<file path="config.mk">
export PLATFORM = ihp-sg13g2
export DESIGN_NAME = fifo_byte_word_packer
export DESIGN_NICKNAME = d
export VERILOG_FILES = /design/src/rtl/fifo_packer_pkg.sv /design/src/rtl/fifo_packer_out_reg.sv /design/src/rtl/fifo_byte_word_packer.sv
export SDC_FILE = /design/constraint.sdc
export NUM_CORES = 1
export LEC_CHECK = 0
export ABC_AREA = 1
export BUFFER_PORTS_ARGS = -buffer_cell sg13g2_buf_4
export CAP_MARGIN = 5
export CORE_ASPECT_RATIO = 1.25
export CORE_UTILIZATION = 40
export CTS_CLUSTER_DIAMETER = 50
export DETAILED_ROUTE_END_ITERATION = 6
export PLACE_DENSITY_LB_ADDON = 0.2
export SYNTH_ARGS = -nofsm -noshare
export SYNTH_HDL_FRONTEND = slang
export SYNTH_SLANG_ARGS = --single-unit
</file>
<file path="constraint.sdc">
create_clock -name clock -period 1.4 [get_ports clock]
set_input_delay 0.07 -clock clock [delete_from_list [all_inputs] [get_ports clock]]
set_output_delay 0.07 -clock clock [all_outputs]
set_load 0.005 [all_outputs]
</file>
<file path="src/rtl/fifo_packer_pkg.sv">
// Shared types and helpers for the byte-to-word FIFO packer.
// Holds the count-width helper used to size byte counters and idle timers.
package fifo_packer_pkg;

    localparam int MAX_BPW = 16;

    // Number of bits needed to hold every value 0..n.
    function automatic int clog2_cnt(input int n);
        int w;
        w = 1;
        for (int i = 1; i < 31; i++) begin
            if (int'(32'd1 << i) <= n) begin
                w = i + 1;
            end else begin
                w = w;
            end
        end
        return w;
    endfunction

    typedef logic [clog2_cnt(MAX_BPW)-1:0] packer_cnt_t;
    typedef logic [MAX_BPW*8-1:0]          packer_word_t;

endpackage

</file>
<file path="src/rtl/fifo_packer_out_reg.sv">
// Output hold register of the packer: loads a packed word and holds it
// stable until the consumer accepts it.
module fifo_packer_out_reg #(
    parameter int BPW = 4,
    parameter int CW  = 3
) (
    input  logic             clock,
    input  logic             aclr_n,
    input  logic             i_load,
    input  logic [8*BPW-1:0] i_data,
    input  logic [CW-1:0]    i_bytes,
    input  logic             i_ready,
    output logic             o_valid,
    output logic [8*BPW-1:0] o_data,
    output logic [CW-1:0]    o_bytes,
    output logic             o_slot_free
);

    logic             r_valid;
    logic [8*BPW-1:0] r_data;
    logic [CW-1:0]    r_bytes;

    // A new word may enter when the slot is empty or is being drained now.
    assign o_slot_free = !r_valid || i_ready;

    // Word hold register; a load takes priority over the handshake clear.
    always_ff @(posedge clock or negedge aclr_n) begin
        if (!aclr_n) begin
            r_valid <= 1'b0;
            r_data  <= '0;
            r_bytes <= '0;
        end else if (i_load) begin
            r_valid <= 1'b1;
            r_data  <= i_data;
            r_bytes <= i_bytes;
        end else if (r_valid && i_ready) begin
            r_valid <= 1'b0;
        end
    end

    assign o_valid = r_valid;
    assign o_data  = r_data;
    assign o_bytes = r_bytes;

endmodule

</file>
<file path="src/rtl/fifo_byte_word_packer.sv">
// Drains a show-ahead byte FIFO and packs bytes little-endian into words.
// Optional idle auto-flush is enabled by defining PACKER_TIMEOUT_FLUSH_EN.
module fifo_byte_word_packer
    import fifo_packer_pkg::*;
#(
    parameter int BYTES_PER_WORD = 4,
    parameter int TIMEOUT_CYCLES = 64
) (
    input  logic                                 clock,
    input  logic                                 aclr_n,
    input  logic [7:0]                           fifo_q,
    input  logic                                 fifo_empty,
    output logic                                 fifo_rdreq,
    input  logic                                 flush,
    output logic [8*BYTES_PER_WORD-1:0]          out_data,
    output logic [clog2_cnt(BYTES_PER_WORD)-1:0] out_bytes,
    output logic                                 out_valid,
    input  logic                                 out_ready,
    output logic                                 busy
);

    localparam int            BPW    = BYTES_PER_WORD;
    localparam int            CW     = clog2_cnt(BPW);
    localparam logic [CW-1:0] C_FULL = CW'(BPW);

    if (BPW < 2 || BPW > MAX_BPW) begin : g_bad_bpw
        $error("BYTES_PER_WORD must be in 2..16");
    end
    if (TIMEOUT_CYCLES < 1) begin : g_bad_timeout
        $error("TIMEOUT_CYCLES must be positive");
    end

    logic [8*BPW-1:0] r_acc_data;
    logic [CW-1:0]    r_acc_cnt;
    logic             r_flush_pending;
    logic             r_run;
    logic             w_slot_free;
    logic             w_full;
    logic             w_xfer;
    logic             w_pop;
    logic             w_timeout;
    logic [8*BPW-1:0] w_out_word;

    assign w_full = (r_acc_cnt == C_FULL);
    assign w_xfer = w_slot_free && (w_full || (r_flush_pending && (r_acc_cnt != '0)));
    // Popping into a full accumulator is allowed when it empties this same cycle.
    assign w_pop  = r_run && !fifo_empty && !r_flush_pending && (!w_full || w_xfer);

    assign fifo_rdreq = w_pop;
    assign busy       = (r_acc_cnt != '0) || out_valid || r_flush_pending;

    // Zero every lane at or above the byte count before it leaves.
    always_comb begin
        w_out_word = '0;
        for (int i = 0; i < BPW; i++) begin
            if (CW'(i) < r_acc_cnt) begin
                w_out_word[i*8 +: 8] = r_acc_data[i*8 +: 8];
            end else begin
                w_out_word[i*8 +: 8] = 8'h00;
            end
        end
    end

    // Run flop holds off reads for the first clock after reset release.
    always_ff @(posedge clock or negedge aclr_n) begin
        if (!aclr_n) begin
            r_run <= 1'b0;
        end else begin
            r_run <= 1'b1;
        end
    end

    // Accumulator: a byte popped alongside a transfer starts the next word in lane 0.
    always_ff @(posedge clock or negedge aclr_n) begin
        if (!aclr_n) begin
            r_acc_data <= '0;
            r_acc_cnt  <= '0;
        end else if (w_xfer) begin
            r_acc_data <= '0;
            if (w_pop) begin
                r_acc_data[7:0] <= fifo_q;
                r_acc_cnt       <= CW'(1);
            end else begin
                r_acc_cnt <= '0;
            end
        end else if (w_pop) begin
            for (int i = 0; i < BPW; i++) begin
                if (CW'(i) == r_acc_cnt) begin
                    r_acc_data[i*8 +: 8] <= fifo_q;
                end
            end
            r_acc_cnt <= r_acc_cnt + CW'(1);
        end
    end

    // Flush request: one outstanding at most; drops without a word if nothing is held.
    always_ff @(posedge clock or negedge aclr_n) begin
        if (!aclr_n) begin
            r_flush_pending <= 1'b0;
        end else if (r_flush_pending) begin
            if (w_xfer || (r_acc_cnt == '0)) begin
                r_flush_pending <= 1'b0;
            end
        end else if (flush || w_timeout) begin
            r_flush_pending <= 1'b1;
        end
    end

`ifdef PACKER_TIMEOUT_FLUSH_EN
    localparam int            IW        = clog2_cnt(TIMEOUT_CYCLES);
    localparam logic [IW-1:0] C_TIMEOUT = IW'(TIMEOUT_CYCLES);

    logic [IW-1:0] r_idle_cnt;
    logic          w_idle;

    assign w_idle    = (r_acc_cnt != '0) && !w_pop && !r_flush_pending;
    assign w_timeout = w_idle && (r_idle_cnt == C_TIMEOUT);

    // Idle timer: saturates at the limit; the resulting flush then clears it.
    always_ff @(posedge clock or negedge aclr_n) begin
        if (!aclr_n) begin
            r_idle_cnt <= '0;
        end else if (w_pop || w_xfer || !w_idle) begin
            r_idle_cnt <= '0;
        end else if (r_idle_cnt != C_TIMEOUT) begin
            r_idle_cnt <= r_idle_cnt + IW'(1);
        end
    end
`else
    assign w_timeout = 1'b0;
`endif

    fifo_packer_out_reg #(
        .BPW (BPW),
        .CW  (CW)
    ) u_out_reg (
        .clock       (clock),
        .aclr_n      (aclr_n),
        .i_load      (w_xfer),
        .i_data      (w_out_word),
        .i_bytes     (r_acc_cnt),
        .i_ready     (out_ready),
        .o_valid     (out_valid),
        .o_data      (out_data),
        .o_bytes     (out_bytes),
        .o_slot_free (w_slot_free)
    );

endmodule
</file>
==> results of run 1 <==
state kept, by name, summed over array words and instances (netlist names):
register           count
r_acc_cnt              3
r_acc_data            32
r_flush_pending        1
r_run                  1
u_out_reg.o_bytes      3
u_out_reg.o_data      32
u_out_reg.o_valid      1
worst paths after layout:
kind / startpoint / endpoint / slack (ns) / cells after the start
min reg2reg: u_out_reg.o_data[23]$_DFFE_PN0P_ / u_out_reg.o_data[23]$_DFFE_PN0P_ / 0.29 / 2
min in group asynchronous: aclr_n / u_out_reg.o_data[12]$_DFFE_PN0P_ / 0.32 / 2
max reg2reg: r_acc_cnt[1]$_DFFE_PN0P_ / u_out_reg.o_data[10]$_DFFE_PN0P_ / 0.18 / 7
max: r_flush_pending$_DFF_PN0_ / fifo_rdreq / 0.12 / 5
min: fifo_empty / r_acc_cnt[1]$_DFFE_PN0P_ / 0.03 / 4
max in group asynchronous: aclr_n / u_out_reg.o_data[16]$_DFFE_PN0P_ / 0.61 / 4
metal layers:
| layer | track usage [%] | vias up | routed length, um |
|---|---|---|---|
| Metal3 | 10.2 | 20 | 4710 |
| Metal4 | 0 | 0 | 126 |
| Metal2 | 15.8 | 1169 | 5550 |
| Metal5 | 0 | - | 0 |
| Metal1 | - | 1374 | - |
kinds of logic after synthesis:
logic type             count (synthesis)  synth area share [%]
other                                  1                 0.126
flip-flops                            73                  62.2
AND/OR/NAND/NOR                      152                  21.9
buffers and inverters                 54                  7.00
AO/OA/AOI/OAI                         56                  8.83
cells in the final DEF, fill, tap and decap left out, types with 11 or more instances in the layout:
cell type / instances
buf_1: 34
buf_4: 52
buf_8: 16
dfrbpq_1: 73
dlygate4sd3_1: 11
inv_1: 41
nand2_1: 79
nand3_1: 53
o21ai_1: 52
area by class of cell:
| class | instances | area [um2] |
|---|---|---|
| timing repair buffer | 103 | 1230 |
| clock inverter | 7 | 38.1 |
| sequential | 73 | 3580 |
| tie | 1 | 7.26 |
| multi-input combinational | 208 | 1770 |
| inverter | 38 | 218 |
| fill | 826 | 6870 |
| clock buffer | 17 | 392 |
critical path, stage by stage (launching register included):
cell and delay [ns]:
dfrbpq_1 0.22, inv_2 0.06, nand3b_1 0.18, nor2_2 0.16
buf_2 0.15, buf_4 0.11
timing repair:
action,in CTS,in global routing
resized for setup,0,2
hold endpoints to repair,38,0
setup endpoints to repair,0,1
setup buffers,0,0
hold buffers,11,0
where the power goes:
group | internal [uW] | total (uW) | switching, uW
Combinational | 527 | 1320 | 790
Clock | 875 | 1420 | 544
Sequential | 3400 | 3550 | 156
through the flow:
step	worst slack, ns	power (uW)
floorplan	0.475	4410
global placement	0.240	4870
detailed placement	0.183	4880
CTS	0.0527	6340
global route	0.0200	6620
finish	0.124	6290
==> impl_metrics.env, run 1 <==
export IMPL_totalWireLength_um=10400
export IMPL_worst_hold_slack_ns=0.0292
export IMPL_layoutNonFillerInstCount=447
export IMPL_drv_slew=0
export IMPL_die_x_um=142
export IMPL_fin_setup_tns_ns=0
export IMPL_skew_ns=0.00784
export IMPL_hp_class="in2reg"
export IMPL_post_route_period_util_pct=91.1
export IMPL_synth_top_area_share_pct=62.2
export IMPL_coreArea_um2=14100
export IMPL_setup_worst_path_class="reg2out"
export IMPL_synthCells=336
export IMPL_synth_area_per_cell_um2=17.1
export IMPL_die_h_um=169
export IMPL_wl_per_cell_um=23.2
export IMPL_place_congestion=0.501
export IMPL_port_buffers=50
export IMPL_cts_htree_levels=4
export IMPL_drc=0
export IMPL_synth_top_cells_by_area="dfrbpq_1 62%, nand2_1 10%, nand3_1 8.4%"
export IMPL_cts_buffers=17
export IMPL_drt_initial_drc_count=116
export IMPL_grt_max_degree=17
export IMPL_ys_seq_area_share_pct=62.2
export IMPL_dp_hpwl_um=7960
export IMPL_ir_worst_vdd_uv=6420
export IMPL_gr_total_overflow=0
export IMPL_crit_path_end_kind="output pin"
export IMPL_io_pins=51
export IMPL_cts_root_buffer="buf_4"
export IMPL_yosysWarnings=1
export IMPL_synth_most_common_cell="nand2_1"
export IMPL_post_route_util_pct=51.3
export IMPL_n_antenna_cell=0
export IMPL_final_nets=455
export IMPL_grt_usage_pct=6.38
export IMPL_fmax_mhz=784
export IMPL_start_util_pct=40.8
export IMPL_grt_pass1_wl_um=16800
export IMPL_cap_viol_max_count=0
export IMPL_slew_headroom_pct=89.7
export IMPL_cp_arrival_ns=1.21
export IMPL_powerDensity_nw_per_um2=870
export IMPL_rsz0062_at_grt="no"
export IMPL_antenna_found_initial=0
export IMPL_netlist_top_cells_count="79 x nand2_1, 73 x dfrbpq_1, 53 x nand3_1"
export IMPL_drv_fanout=1
export IMPL_synth_cell_types=20
export IMPL_leakage_uw=0.471
export IMPL_status="finished with violations"
export IMPL_placed_area_um2=6620
export IMPL_worstPathMaxFanout=6
export IMPL_dp_cells=412
export IMPL_cp_data_required_time_ns=1.33
export IMPL_clk_latency_ns=0.34
export IMPL_area_delta_synth_final_pct=25.7
export IMPL_syn_nets=349
export IMPL_via_count=2563
export IMPL_cts_tree="built"
export IMPL_syn_area_um2=5750
export IMPL_finalHoldViolCount=0
export IMPL_layout_drive_gt1_share_pct=19.9
export IMPL_synth_flop_cell="dfrbpq_1"
export IMPL_design_area_um2=7230
export IMPL_ant_nets=0
export IMPL_fp_row_count=35
export IMPL_dieArea_um2=24100
export IMPL_startpoint_type="flip-flop"
export IMPL_tightestPinTransition_ns=0.258
export IMPL_viasPerCell=5.73
export IMPL_violations="fanout limit"
export IMPL_drtPass1Iterations=4
export IMPL_finalSetupViolations=0
export IMPL_ys_seq_elements=73
export IMPL_nWellTaps=0
export IMPL_clock_sinks=73
export IMPL_synth_top_area_cell="dfrbpq_1"
export IMPL_clk_pin_slew_ns=0.03
export IMPL_cts_buffer_depth=2
export IMPL_period_needed_ns=1.28
export IMPL_grt_pass1_vias=2717
Note: power is estimated with default switching activity, not from simulation.
==> run 2, diff against run 1 <==
--- a/config.mk
+++ b/config.mk
@@ -7,12 +7,12 @@
 export LEC_CHECK = 0
 export ABC_AREA = 1
 export BUFFER_PORTS_ARGS = -buffer_cell sg13g2_buf_4
-export CAP_MARGIN = 5
-export CORE_ASPECT_RATIO = 1.25
+export CAP_MARGIN = 20
 export CORE_UTILIZATION = 40
 export CTS_CLUSTER_DIAMETER = 50
 export DETAILED_ROUTE_END_ITERATION = 6
 export PLACE_DENSITY_LB_ADDON = 0.2
+export REMOVE_ABC_BUFFERS = 1
 export SYNTH_ARGS = -nofsm -noshare
 export SYNTH_HDL_FRONTEND = slang
 export SYNTH_SLANG_ARGS = --single-unit
==> impl_metrics.env, run 2 (same netlist as run 1, synthesis figures left out) <==
export IMPL_cp_data_required_time_ns=1.60
export IMPL_finalHoldViolCount=0
export IMPL_status="finished with violations"
export IMPL_nWellTaps=0
export IMPL_rsz0062_at_grt="no"
export IMPL_final_cell_mix="79 x nand2_1, 73 x dfrbpq_1, 53 x nand3_1"
export IMPL_n_antenna_cell=0
export IMPL_drc=0
export IMPL_drtPass1Iterations=4
export IMPL_viasPerCell=5.62
export IMPL_grt_max_degree=17
export IMPL_io_pins=51
export IMPL_drv_slew=0
export IMPL_layout_commonest_cell="nand2_1"
export IMPL_worstPathMaxFanout=7
export IMPL_ant_nets=0
export IMPL_skew_ns=0.00306
export IMPL_start_util_pct=41.1
export IMPL_finalSetupViolations=0
export IMPL_via_count=2522
export IMPL_comb_power_share_pct=21.4
export IMPL_dp_hpwl_um=7520
export IMPL_final_nets=457
export IMPL_cts_tree="built"
export IMPL_port_buffers=50
export IMPL_cts_root_buffer="buf_4"
export IMPL_violations="fanout limit"
export IMPL_crit_path_end_kind="flip-flop"
export IMPL_die_x_um=155
export IMPL_ir_worst_vdd_uv=11200
export IMPL_gr_total_overflow=0
export IMPL_slew_headroom_pct=88.5
export IMPL_area_delta_synth_final_pct=26.6
export IMPL_powerDensity_nw_per_um2=870
export IMPL_cap_viol_max_count=0
export IMPL_fmax_mhz=825
export IMPL_placed_area_um2=6660
export IMPL_grt_pass1_wl_um=16400
export IMPL_seqPwrFrac_pct=56.0
export IMPL_min_path_cells=4
export IMPL_startpoint_type="flip-flop"
export IMPL_cts_resized=0
export IMPL_layout_drive_gt1_share_pct=20.0
export IMPL_p_sw_share_pct=23.4
export IMPL_grt_usage_pct=6.04
export IMPL_post_route_period_util_pct=86.6
export IMPL_place_congestion=0.476
export IMPL_grt_pass1_vias=2725
export IMPL_dieArea_um2=24000
export IMPL_internal_power_uw=4850
export IMPL_antenna_found_initial=0
export IMPL_setup_worst_path_class="reg2reg"
export IMPL_fp_row_count=31
export IMPL_max_stage_delay_ns=0.25
export IMPL_leakage_uw=0.462
export IMPL_wl_per_cell_um=22.0
export IMPL_tightestPinTransition_ns=0.288
export IMPL_design_area_um2=7280
export IMPL_clk_pin_slew_ns=0.03
export IMPL_cts_htree_levels=4
export IMPL_power_switching_uw=1490
export IMPL_drv_fanout=1
export IMPL_hp_class="in2reg"
export IMPL_power_frac_clock_pct=22.5
export IMPL_die_h_um=155
export IMPL_clock_sinks=73
export IMPL_reg2reg_depth=7
export IMPL_cts_buffer_depth=2
export IMPL_cp_slowest_cell="dfrbpq_1"
export IMPL_worst_hold_slack_ns=0.286
export IMPL_period_needed_ns=1.21
export IMPL_coreArea_um2=14000
export IMPL_cts_buffers=17
export IMPL_crit_path_cell_trace="nor2_2 -> nand2_2 -> nand3_1 -> buf_2 -> buf_4 -> buf_1 -> o21ai_1"
export IMPL_clk_latency_ns=0.33
export IMPL_totalWireLength_um=9880
export IMPL_cp_arrival_ns=1.42
export IMPL_drt_initial_drc_count=74
## run 2: final cells by class
cell class              count  area (um2)
repair buffers            105        1290
clock inverters             7        38.1
inverters                  38         218
fillers                   809        6720
tie cells                   1        7.26
flip-flops and latches     73        3580
multi-input cells         208        1770
clock buffers              17         392
## run 2: per-layer routing
metal | wire length (um) | track usage (%) | share of wire [%]
Metal3 | 4600 | 10.3 | 47
Metal5 | 0 | 0 | 0
Metal4 | 46 | 0 | 0.47
Metal2 | 5230 | 14.3 | 53
## run 2: what timing repair did
item                      CTS  global route
setup buffers               0             0
hold endpoints to repair   37             0
hold buffers               12             0
## run 2: power groups by stage
stage | Clock, uW | Sequential, uW | Combinational, uW
after global routing | 1560 | 3580 | 1540
after CTS | 1460 | 3550 | 1380
after floorplan | 0 | 3550 | 588
final | 1430 | 3550 | 1360
after global placement | 0 | 3580 | 1350
after detailed placement | 0 | 3580 | 1340
## run 2: final timing paths
path	from	to	slack [ns]
setup / recovery	r_acc_cnt[1]$_DFFE_PN0P_	u_out_reg.o_data[15]$_DFFE_PN0P_	0.19
hold / removal	flush	r_flush_pending$_DFF_PN0_	0.29
setup reg to reg	r_acc_cnt[1]$_DFFE_PN0P_	u_out_reg.o_data[15]$_DFFE_PN0P_	0.19
hold reg to reg	u_out_reg.o_data[14]$_DFFE_PN0P_	u_out_reg.o_data[14]$_DFFE_PN0P_	0.29
max in group asynchronous	aclr_n	r_acc_data[25]$_DFFE_PN0P_	0.65
min in group asynchronous	aclr_n	r_acc_data[5]$_DFFE_PN0P_	0.30
## run 2: per-stage QoR
step / cells / worst slack [ns] / setup TNS (ns) / power [uW] / util [%]
after floorplan: 320 / -1.63 / -98.69 / 4140 / -
after global placement: 413 / 0.238 / 0 / 4930 / 47.5
after detailed placement: 413 / 0.212 / 0 / 4930 / 47.5
after CTS: 449 / 0.194 / 0 / 6390 / 52.0
after global routing: 449 / 0.0639 / 0 / 6680 / 52.0
final: 449 / 0.188 / 0 / 6340 / 52.0
## run 2: worst max-delay path, delay by kind of cell (launching register included)
family	cells	cell delay, ns
buf+inv	3	0.38
compound gates	1	0.10
flops	1	0.25
simple gates	3	0.35
==> run 3, diff against run 2 <==
--- a/config.mk
+++ b/config.mk
@@ -8,9 +8,11 @@
 export ABC_AREA = 1
 export BUFFER_PORTS_ARGS = -buffer_cell sg13g2_buf_4
 export CAP_MARGIN = 20
-export CORE_UTILIZATION = 40
+export CORE_UTILIZATION = 50
+export CTS_BUF_LIST = sg13g2_buf_16
 export CTS_CLUSTER_DIAMETER = 50
 export DETAILED_ROUTE_END_ITERATION = 6
+export MAX_ROUTING_LAYER = Metal4
 export PLACE_DENSITY_LB_ADDON = 0.2
 export REMOVE_ABC_BUFFERS = 1
 export SYNTH_ARGS = -nofsm -noshare
==> impl_metrics.env, run 3 (same netlist as run 1, synthesis figures left out) <==
export IMPL_grt_max_degree=17
export IMPL_drtPass1Iterations=4
export IMPL_cts_hold_buf=0
export IMPL_cts_tree="built"
export IMPL_start_util_pct=51.0
export IMPL_fmax_mhz=840
export IMPL_drt_initial_drc_count=145
export IMPL_final_nets=445
export IMPL_finalHoldViolCount=0
export IMPL_clk_latency_ns=0.21
export IMPL_wl_per_cell_um=22.1
export IMPL_layout_commonest_cell="nand2_1"
export IMPL_cp_arrival_ns=1.12
export IMPL_nWellTaps=0
export IMPL_drv_slew=0
export IMPL_cp_slowest_cell="dfrbpq_1"
export IMPL_final_cell_mix="79 x nand2_1, 73 x dfrbpq_1, 53 x nand3_1"
export IMPL_dp_hpwl_um=7490
export IMPL_rsz0062_at_grt="no"
export IMPL_max_stage_delay_ns=0.21
export IMPL_hp_class="in2reg"
export IMPL_post_cts_setup_buffers=0
export IMPL_worst_hold_slack_ns=0.0323
export IMPL_port_buffers=50
export IMPL_fin_setup_tns_ns=0
export IMPL_finalSetupViolations=0
export IMPL_startpoint_type="flip-flop"
export IMPL_powerDensity_nw_per_um2=980
export IMPL_cts_root_buffer="buf_16"
export IMPL_cp_data_required_time_ns=1.33
export IMPL_dieArea_um2=20200
export IMPL_gr_total_overflow=0
export IMPL_ant_nets=0
export IMPL_grt_usage_pct=10.0
export IMPL_clock_sinks=73
export IMPL_drc=0
export IMPL_cap_viol_max_count=0
export IMPL_post_route_period_util_pct=85.0
export IMPL_dp_slack_ns=0.244
export IMPL_setup_worst_path_class="reg2out"
export IMPL_crit_path_cell_trace="inv_2 -> nand3b_1 -> nor2_2 -> buf_1 -> buf_4"
export IMPL_viasPerCell=5.65
export IMPL_clk_pin_slew_ns=0.02
export IMPL_cts_htree_levels=4
export IMPL_period_needed_ns=1.19
export IMPL_crit_path_end_kind="output pin"
export IMPL_tightestPinTransition_ns=0.262
export IMPL_layout_drive_gt1_share_pct=19.5
export IMPL_via_count=2468
export IMPL_fill_cells=561
export IMPL_die_x_um=142
export IMPL_leakage_uw=0.293
export IMPL_multi_input_area_um2=1770
export IMPL_cts_buffers=17
export IMPL_grt_pass1_vias=2650
export IMPL_violations="fanout limit"
export IMPL_worstPathMaxFanout=6
export IMPL_antenna_found_initial=0
export IMPL_drv_fanout=1
export IMPL_skew_ns=0.00649
export IMPL_slew_headroom_pct=89.5
export IMPL_place_congestion=0.623
export IMPL_fp_row_count=28
export IMPL_grt_pass1_wl_um=16100
export IMPL_die_h_um=142
export IMPL_io_pins=51
export IMPL_n_antenna_cell=0
export IMPL_status="finished with violations"
export IMPL_ir_worst_vdd_uv=21400
export IMPL_totalWireLength_um=9680
export IMPL_fin_ws_ns=0.210
export IMPL_area_delta_synth_final_pct=29.1
export IMPL_regArea_um2=3580
export IMPL_cts_buffer_depth=2
export IMPL_coreArea_um2=11300
export IMPL_cts_resized=0
## run 3: cell types whose count changed in the layout (fill, tap and decap cells not counted)
cell           change
buf_16            +17
buf_4              -2
buf_2              -2
buf_8             -18
buf_1              +5
dlygate4sd3_1     -12
## run 3: stage by stage
step                area (um2)  power [uW]  instances  utilization, %
floorplan                 5570        4140        320               -
global placement          6610        4810        413            58.6
detailed placement        6610        4850        413            58.6
CTS                       7420        7320        437            65.8
global route              7420        7610        437            65.8
finish                    7420        7280        437            65.8
## run 3: worst paths after layout
path / from / endpoint / slack (ns) / cells after the start
worst max-delay path: r_flush_pending$_DFF_PN0_ / fifo_rdreq / 0.21 / 5
worst min-delay path: flush / r_flush_pending$_DFF_PN0_ / 0.03 / 3
worst max register to register: r_acc_cnt[1]$_DFFE_PN0P_ / u_out_reg.o_data[5]$_DFFE_PN0P_ / 0.22 / 8
worst min register to register: r_acc_data[25]$_DFFE_PN0P_ / u_out_reg.o_data[25]$_DFFE_PN0P_ / 0.28 / 2
max in group asynchronous: aclr_n / u_out_reg.o_bytes[0]$_DFFE_PN0P_ / 0.84 / 3
min in group asynchronous: aclr_n / u_out_reg.o_data[5]$_DFFE_PN0P_ / 0.06 / 1
## run 3: layout make-up
type | instances | area share [%]
inverters | 38 | 2.93
multi-input cells | 208 | 23.8
flip-flops and latches | 73 | 48.2
clock buffers | 17 | 10.4
repair buffers | 93 | 14.1
clock inverters | 7 | 0.513
tie cells | 1 | 0.0978
## run 3: routing by layer
layer	GRT usage [%]	share of wire (%)	routed length, um
Metal5	-	0	0
Metal2	17.9	54	5220
Metal3	11.6	45	4330
Metal4	0	1.4	132
## run 3: worst max-delay path: cells and delay by family (launching register included)
kind / cells / cell delay (ns)
buffers and inverters: 3 / 0.35
and+or+nand+nor: 2 / 0.35
DFF: 1 / 0.21
## run 3: power breakdown
part / internal (uW) / switching (uW)
registers: 3400 / 155
logic: 490 / 768
clock network: 1760 / 696
